==> config.mk <==
export PLATFORM = ihp-sg13g2
export DESIGN_NAME = mem_arbiter_flat
export DESIGN_NICKNAME = d
export VERILOG_FILES = /design/src/rtl/mem_arbiter_if.sv /design/src/rtl/mem_arbiter.sv /design/src/flat_wrapper.sv
export SDC_FILE = /design/constraint.sdc
export NUM_CORES = 1
export LEC_CHECK = 0
export BUFFER_PORTS_ARGS = -buffer_cell sg13g2_buf_1
export CORE_UTILIZATION = 29
export CTS_BUF_LIST = sg13g2_buf_8
export DETAILED_ROUTE_END_ITERATION = 8
export HOLD_SLACK_MARGIN = 0.06
export PLACE_DENSITY = 0.89
export SKIP_LAST_GASP = 1
export SLEW_MARGIN = 15
export SYNTH_ARGS = -nofsm -noshare
export SYNTH_HDL_FRONTEND = slang
export SYNTH_SLANG_ARGS = --single-unit
export TNS_END_PERCENT = 20
==> constraint.sdc <==
create_clock -name CLK -period 0.8 [get_ports CLK]
set_input_delay 0.04 -clock CLK [delete_from_list [all_inputs] [get_ports CLK]]
set_output_delay 0.04 -clock CLK [all_outputs]
set_load 0.02 [all_outputs]
==> src/rtl/mem_arbiter_if.sv <==
// mem_arbiter_if: request, response and RAM-port signals of the shared
// RAM arbiter, bundled so the arbiter and its environment see one port.
// master: the arbiter's view (takes cache requests and RAM status, drives
//         the RAM port and the per-cache wait/load returns).
// slave:  the environment's view (caches and RAM model).
interface mem_arbiter_if #(
    parameter int AW = 32,
    parameter int DW = 32
);
    logic          iREN;
    logic [AW-1:0] iaddr;
    logic          dREN;
    logic          dWEN;
    logic [AW-1:0] daddr;
    logic [DW-1:0] dstore;
    logic [DW-1:0] ramload;
    logic [1:0]    ramstate;
    logic          iwait;
    logic          dwait;
    logic [DW-1:0] iload;
    logic [DW-1:0] dload;
    logic          ramREN;
    logic          ramWEN;
    logic [AW-1:0] ramaddr;
    logic [DW-1:0] ramstore;

    modport master (
        input  iREN, iaddr, dREN, dWEN, daddr, dstore, ramload, ramstate,
        output iwait, dwait, iload, dload, ramREN, ramWEN, ramaddr, ramstore
    );

    modport slave (
        output iREN, iaddr, dREN, dWEN, daddr, dstore, ramload, ramstate,
        input  iwait, dwait, iload, dload, ramREN, ramWEN, ramaddr, ramstore
    );
endinterface

==> src/rtl/mem_arbiter.sv <==
// mem_arbiter: shares one RAM port between the icache and the dcache.
// The data side has fixed priority; a starvation counter forces a grant
// to the instruction side after STARVE_MAX waiting cycles. A grant is held
// across consecutive words so block fills and writebacks stay contiguous,
// and an in-flight word is never aborted.
// Optional build macro MEM_ARB_STATS_EN adds word-completion counters
// (icount, dcount) and a saturating starvation-preemption counter (preempt).
module mem_arbiter #(
    parameter int STARVE_MAX = 8,
    parameter int AW         = 32,
    parameter int DW         = 32
) (
    input  logic         CLK,
    input  logic         nRST,
    mem_arbiter_if.master bus
`ifdef MEM_ARB_STATS_EN
    ,
    output logic [31:0]  icount,
    output logic [31:0]  dcount,
    output logic [15:0]  preempt
`endif
);

    localparam int SCW = $clog2(STARVE_MAX + 1);
    localparam logic [1:0] RAM_ACCESS = 2'd2;

    typedef enum logic [1:0] {
        IDLE   = 2'd0,
        IGRANT = 2'd1,
        DGRANT = 2'd2
    } state_t;

    state_t         state;
    state_t         next_state;
    logic [SCW-1:0] scnt;
    logic           dreq;
    logic           starve;
    logic           access;
    logic           ren_c;
    logic           wen_c;
    logic [AW-1:0]  addr_c;
    logic [DW-1:0]  store_c;
    logic           iwait_c;
    logic           dwait_c;

    // Priority order: starving icache, then dcache, then icache.
    function automatic state_t arb(input logic s, input logic d, input logic i);
        if (s)      return IGRANT;
        else if (d) return DGRANT;
        else if (i) return IGRANT;
        else        return IDLE;
    endfunction

    assign dreq   = bus.dREN | bus.dWEN;
    assign starve = (scnt == SCW'(STARVE_MAX)) & bus.iREN;
    assign access = (bus.ramstate == RAM_ACCESS);

    // Read data is shared; the wait signals tell each cache when it is valid.
    assign bus.iload    = bus.ramload;
    assign bus.dload    = bus.ramload;
    assign bus.ramREN   = ren_c;
    assign bus.ramWEN   = wen_c;
    assign bus.ramaddr  = addr_c;
    assign bus.ramstore = store_c;
    assign bus.iwait    = iwait_c;
    assign bus.dwait    = dwait_c;

    // Grant state register.
    always_ff @(posedge CLK or negedge nRST) begin
        if (!nRST) state <= IDLE;
        else       state <= next_state;
    end

    // Starvation counter: cycles the icache has waited without a grant.
    always_ff @(posedge CLK or negedge nRST) begin
        if (!nRST)                             scnt <= '0;
        else if (!bus.iREN || state == IGRANT) scnt <= '0;
        else if (scnt != SCW'(STARVE_MAX))     scnt <= scnt + SCW'(1);
    end

    // RAM port mux, wait generation and re-arbitration at word boundaries.
    always_comb begin
        next_state = state;
        ren_c      = 1'b0;
        wen_c      = 1'b0;
        addr_c     = '0;
        store_c    = '0;
        iwait_c    = 1'b1;
        dwait_c    = 1'b1;
        unique case (state)
            IDLE: begin
                next_state = arb(starve, dreq, bus.iREN);
            end
            DGRANT: begin
                addr_c  = bus.daddr;
                store_c = bus.dstore;
                // A write wins if the dcache raises both enables.
                if (bus.dWEN) wen_c = 1'b1;
                else          ren_c = bus.dREN;
                dwait_c = ~access;
                if (!dreq)       next_state = arb(starve, 1'b0, bus.iREN);
                else if (access) next_state = arb(starve, 1'b1, bus.iREN);
            end
            IGRANT: begin
                addr_c  = bus.iaddr;
                ren_c   = bus.iREN;
                iwait_c = ~access;
                // starve needs iREN, so it cannot be set when iREN has dropped.
                if (!bus.iREN)   next_state = arb(1'b0, dreq, 1'b0);
                else if (access) next_state = arb(starve, dreq, 1'b1);
            end
            default: begin
                next_state = IDLE;
            end
        endcase
    end

`ifdef MEM_ARB_STATS_EN
    logic i_done;
    logic d_done;
    logic forced;

    assign i_done = (state == IGRANT) & access;
    assign d_done = (state == DGRANT) & access;
    // Forced entry: the icache wins only because it is starving while the
    // data side is still requesting.
    assign forced = (state != IGRANT) & (next_state == IGRANT) & starve & dreq;

    // Completion and preemption statistics.
    always_ff @(posedge CLK or negedge nRST) begin
        if (!nRST) begin
            icount  <= '0;
            dcount  <= '0;
            preempt <= '0;
        end else begin
            if (i_done) icount <= icount + 32'd1;
            if (d_done) dcount <= dcount + 32'd1;
            if (forced && preempt != 16'hFFFF) preempt <= preempt + 16'd1;
        end
    end
`endif

endmodule

==> src/flat_wrapper.sv <==
// flat-port wrapper written by rule: the top's interface ports become plain ports
module mem_arbiter_flat 
#(
    parameter int STARVE_MAX = 8,
    parameter int AW         = 32,
    parameter int DW         = 32
)
  (CLK, nRST, bus_iREN, bus_iaddr, bus_dREN, bus_dWEN, bus_daddr, bus_dstore, bus_ramload, bus_ramstate, bus_iwait, bus_dwait, bus_iload, bus_dload, bus_ramREN, bus_ramWEN, bus_ramaddr, bus_ramstore);
  mem_arbiter_if #(.AW(AW), .DW(DW)) bus_i ();
  input  logic CLK;
  input  logic nRST;
  input wire logic [$bits(bus_i.iREN)-1:0] bus_iREN;
  input wire logic [$bits(bus_i.iaddr)-1:0] bus_iaddr;
  input wire logic [$bits(bus_i.dREN)-1:0] bus_dREN;
  input wire logic [$bits(bus_i.dWEN)-1:0] bus_dWEN;
  input wire logic [$bits(bus_i.daddr)-1:0] bus_daddr;
  input wire logic [$bits(bus_i.dstore)-1:0] bus_dstore;
  input wire logic [$bits(bus_i.ramload)-1:0] bus_ramload;
  input wire logic [$bits(bus_i.ramstate)-1:0] bus_ramstate;
  output wire logic [$bits(bus_i.iwait)-1:0] bus_iwait;
  output wire logic [$bits(bus_i.dwait)-1:0] bus_dwait;
  output wire logic [$bits(bus_i.iload)-1:0] bus_iload;
  output wire logic [$bits(bus_i.dload)-1:0] bus_dload;
  output wire logic [$bits(bus_i.ramREN)-1:0] bus_ramREN;
  output wire logic [$bits(bus_i.ramWEN)-1:0] bus_ramWEN;
  output wire logic [$bits(bus_i.ramaddr)-1:0] bus_ramaddr;
  output wire logic [$bits(bus_i.ramstore)-1:0] bus_ramstore;
  assign bus_i.iREN = bus_iREN;
  assign bus_i.iaddr = bus_iaddr;
  assign bus_i.dREN = bus_dREN;
  assign bus_i.dWEN = bus_dWEN;
  assign bus_i.daddr = bus_daddr;
  assign bus_i.dstore = bus_dstore;
  assign bus_i.ramload = bus_ramload;
  assign bus_i.ramstate = bus_ramstate;
  assign bus_iwait = bus_i.iwait;
  assign bus_dwait = bus_i.dwait;
  assign bus_iload = bus_i.iload;
  assign bus_dload = bus_i.dload;
  assign bus_ramREN = bus_i.ramREN;
  assign bus_ramWEN = bus_i.ramWEN;
  assign bus_ramaddr = bus_i.ramaddr;
  assign bus_ramstore = bus_i.ramstore;
  mem_arbiter #(.STARVE_MAX(STARVE_MAX), .AW(AW), .DW(DW)) u_core (.CLK(CLK), .nRST(nRST), .bus(bus_i));
endmodule
# Word level (Yosys, flattened, before mapping)
# Index checks and enable logic that the tools add are counted.
dict set report word_totals {
  register_bits 6
  inputBits 135
  output_inout_bits 132
  word_cells 41
}
dict set report op_classes {
  n_addsub 1
  eq_ne 7
  muxes 23
  bitwise_logic 3
  reduce_logical 5
}
# cell n
set op_table {}
lappend op_table {{one-hot mux 32 bit (2 select lines)} 1}
lappend op_table {{2-to-1 mux 32 bit} 1}
lappend op_table {{2-to-1 mux 2 bit} 10}
lappend op_table {{2-to-1 mux 4 bit} 2}
lappend op_table {{2-to-1 mux 1 bit} 7}
lappend op_table {{one-hot mux 2 bit (3 select lines)} 1}
lappend op_table {{adder 4 x 1 -> 4 bit, second input constant} 1}
lappend op_table {{== test 2 bit, second input constant} 2}
lappend op_table {{== test 4 bit, second input constant} 1}
lappend op_table {{!= test 4 bit, second input constant} 1}
lappend op_table {{!= test 3 x 2 -> 1 bit, second input constant} 1}
lappend op_table {{!= test 3 bit, second input constant} 1}
lappend op_table {{== test 2 x 1 -> 1 bit, second input constant} 1}
lappend op_table {{zero test 2 bit} 1}
lappend op_table {{one-hot mux 1 bit (2 select lines)} 1}
lappend op_table {{AND reduction 2 bit} 1}
lappend op_table {{nonzero test 2 bit} 1}
lappend op_table {{bitwise AND 1 bit} 1}
lappend op_table {{zero test 1 bit} 1}
lappend op_table {{logical OR 1 bit} 1}
lappend op_table {{NOT 1 bit} 1}
lappend op_table {{OR 1 bit} 1}

# Depth between registers and ports, before layout
dict set report logic_depth {
  word_depth 6
  mapped_depth 5
}

# Least setup slack after synthesis
# OpenSTA, ideal clock, no wires.
dict set report synth_path {
  path_kind {reg-to-output}
  start {register u_core.state[1]}
  end {output bus_ramstore[11]}
  arrival_ps 676
  t_required_ps 760
  path_slack_ps 84
  stages_incl_launch_ff 6
  path_cell_list {dfrbpq_1 > nor2b_2 > buf_8 > buf_16 > buf_16 > and2_1}
}
dict set report synth_via {
  elab_chain_len 2
}
# item line
set synth_lines {}
lappend synth_lines {{start: declaration} mem_arbiter.sv:33} ;# state_t state;
lappend synth_lines {{start signal: assignment} mem_arbiter.sv:71} ;# else state <= next_state;
lappend synth_lines {{== test 2 bit} mem_arbiter.sv:90} ;# unique case (state)
lappend synth_lines {{2-to-1 mux 32 bit} mem_arbiter.sv:90}
lappend synth_lines {{end: declaration} flat_wrapper.sv:27} ;# output wire logic [$bits(bus_i.ramstore)-1:0] bus_ramstore;
# No other way between the ends.

# Final worst setup path
dict set report layout_path {
  start {register u_core.state[1]}
  end {output bus_ramaddr[5]}
}
dict set report layout_via {
  elab_chain_len 2
  word_cells_on_any_way 3
}
# item line
set layout_lines {}
lappend layout_lines {{== test 2 x 1 -> 1 bit / == test 2 bit (equally long branches)} mem_arbiter.sv:90}
lappend layout_lines {{one-hot mux 32 bit (2 select lines) *} mem_arbiter.sv:90}
lappend layout_lines {{end: declaration} flat_wrapper.sv:26} ;# output wire logic [$bits(bus_i.ramaddr)-1:0] bus_ramaddr;
# Mark *: on every way between the ends. The rest lies on a longest branch, timed or not.

==> results.md <==
* Status: complete, but fails checks
* Failing checks: negative setup slack
* DR DRC count at 0
* Post-route minimum period at 0.962 ns
* Reg2reg start: u_core.state[1]$_DFFE_PN0P_
* Largest net degree at the start of global routing at 9
* Top_reg_cell synth: dfrbpq_1
* Via/cell ratio at 5.09
* Slew @ Worst Pin at 0.175 ns
* Row Count at 22
* Critical Path Sink Type: primary output
* Worst setup SP type: flip-flop
* Cell count after synthesis at 211
* Synth cell types at 22
* Setup slack at placement at -0.0705 ns
* Synthesized area per cell at 10.5 um2
* Critical path peak fanout at 6
* Post-Route WL at roughly 9600 um
* Drt first pass iters at 4
* Dpl hpwl at 7950 um
* Share of layout cells above drive strength 1 at 0.233
* Xor and xnor fraction of the mapped netlist area at 0.0196
* PwrDens at 543 nW/um2
* Slew headroom at 0.930
* Post-synthesis compound-gate area fraction at 0.188
* Seq. cell area at 298 um2
* CTS clock-pin slew for the worst setup and hold paths at 0.02 ns
* Post-route clock skew at about 0.0015 ns
* Number of synthesized register bits at 6
* Area contributors post-synth: buf_1 (21%), a22oi_1 (16%), and2_1 (13%)
* Final Cycle Share at 1.20
* Fin. Hold Viols at 0
* Ys Warns at 1
* Synth Net Count at between 300 and 400
* Filler cells at 443
* I/O pin cnt at 267
* RSZ-0062 raised after global routing: true
* Total GRT Usage at 0.0792
* Setup ws final at -0.162 ns
* Die Ht at 123 um
* N_diodes at 0
* Achievable Freq at 1040 MHz
* Sink Count at 6
* Max-fanout violation count at 0
* Tapcell count at 0
* Setup crit start: u_core.state[1]$_DFFE_PN0P_
* Hold Crit Class: in -> out
* Hold_buf cts at 0
* Overflow after GRT at 0
* Worst Setup Path Type: reg -> out
* Worst EP required at around 0.76 ns
* Clock Tree Root: buf_8
* Register area share after synthesis at 0.132
* Most used cell, CP: buf_8
* Max-cap violation count at 0
* Synth top area share at 0.209
* Port bufs at 170
* Horiz. Die Dim at 123 um
* First-pass GRT wire length at 13300 um
* CTS Buf Count at 3
* Mux share of post-synthesis cell area at 0
* Final setup viols at 69
* Main combinational cell family by area after synthesis: buffers and inverters
* Crit path DAT at 0.92 ns
* Max Buffers Root-to-Sink at 2
* Vias in the first global route at 1708
* Area of the multi-input gates at 940 um2
* Layout net count at 476
* Cell accounting for the most synthesized area: buf_1
* Netlist Area Pre-Place at ~2200 um2
* Worst-Skew Late Latency at 0.12 ns
* Post-synthesis simple-gate area fraction at 0.211
* WL/cell at between 20 and 30 um
* Worst VDD drop at 6.68 mV
* Hold path start: bus_ramload[18]
* Core ar. at a little over 7000 um2
* Vias at 1727
* Crit path cell chain: nor2b_2 > buf_8 > buf_8 > a22oi_1 > inv_1 > buf_8
* Leak at 0.260 uW
* Fin Setup TNS at -8.74 ns
* Area grow syn2layout at 63.1%
* Final Max Slew Viols at 0
* Placed insts at 330
* Die area at ~15000 um2
* Post-DRT Antenna Nets at 0
* Starting Density at 0.308
* CTS tree: built
* H-tree depth at 1
* Worst path max stage delay at 0.18 ns
* Post-synth top cells: buf_1 (64), inv_1 (35), a22oi_1 (33), and2_1 (33), dfrbpq_1 (6)
* GP Congestion at 0.618
* Slowest cell on the critical path: dfrbpq_2
* Initial antenna violation count at 0
* Count leader, synth: buf_1
* Final std cells w/o fill at 339
* Initial DRC count at 106
==> sequential cells by signal, indices dropped and copies added, names as in the netlist <==
signal,flops
u_core.scnt,4
u_core.state,2
==> critical path, delay by kind of cell (launching register included) <==
kind,cells,cell delay (ns)
compound gates,1,0.07
simple gates,1,0.18
buf+inv,4,0.36
flops,1,0.18
==> through the flow <==
step           area, um2  utilization  hold slack (ns)  total power, uW
3_3_place_gp        2960        0.409           0.0801             1270
6_report            3630        0.502           0.0800             1970
5_1_grt             3630        0.502           0.0802             2060
4_1_cts             3350        0.463           0.0801             1820
2_1_floorplan       2220            -            0.123             1160
3_5_place_dp        2960        0.409           0.0801             1290
==> layout make-up <==
cell class,instances,share of cell area
Multi-Input combinational cell,94,0.259
Timing Repair Buffer,201,0.585
Inverter,35,0.0540
Clock buffer,3,0.0195
Sequential cell,6,0.0820
==> layout by cell type, fill, tap and decap left out, types with 2 or more instances in the layout <==
cell type and instances:
buf_1 134, buf_2 34, a22oi_1 33, buf_8 33, inv_1 32, and2_1 31
nand2_1 5, nor2_1 5, dfrbpq_1 4, inv_2 3, nor2b_1 3, buf_16 3
nor2b_2 2, and2_2 2, nand2b_1 2, a221oi_1 2, xor2_1 2, dfrbpq_2 2
==> layer usage <==
metal   vias up  wire length, um  GRT usage
Metal5        -                0          0
Metal2      792             4990      0.200
Metal4        0              378    0.00829
Metal1      867                -          -
Metal3       68             4200      0.120
==> power by group <==
part / internal [uW] / switching (uW) / total, uW
Combinational: 628 / 534 / 1160
Sequential: 432 / 11.9 / 444
Clock: 275 / 89.7 / 364
==> final timing paths <==
path                       slack (ns)  cells after the start                           to
min in group asynchronous        0.23                      1  u_core.state[0]$_DFFE_PN0P_
min reg2reg                      0.32                      1   u_core.scnt[0]$_DFFE_PN0P_
max in group asynchronous        0.55                      1   u_core.scnt[2]$_DFFE_PN0P_
min                              0.08                      0                bus_dload[18]
max reg2reg                     -0.01                      6   u_core.scnt[0]$_DFFE_PN0P_
max                             -0.16                      6               bus_ramaddr[5]
==> cells by family (layout without fill, tap and decap cells) <==
family,after synthesis,in the layout
compound gates,38,38
flops,6,6
simple gates,53,53
xor+xnor,3,3
buf+inv,111,239
==> timing repair <==
action	CTS	global route
setup endpoints to repair	68	72
pin swaps	8	9
setup buffers	3	3
resized for setup	63	30
Note: power is estimated with default switching activity, not from simulation.
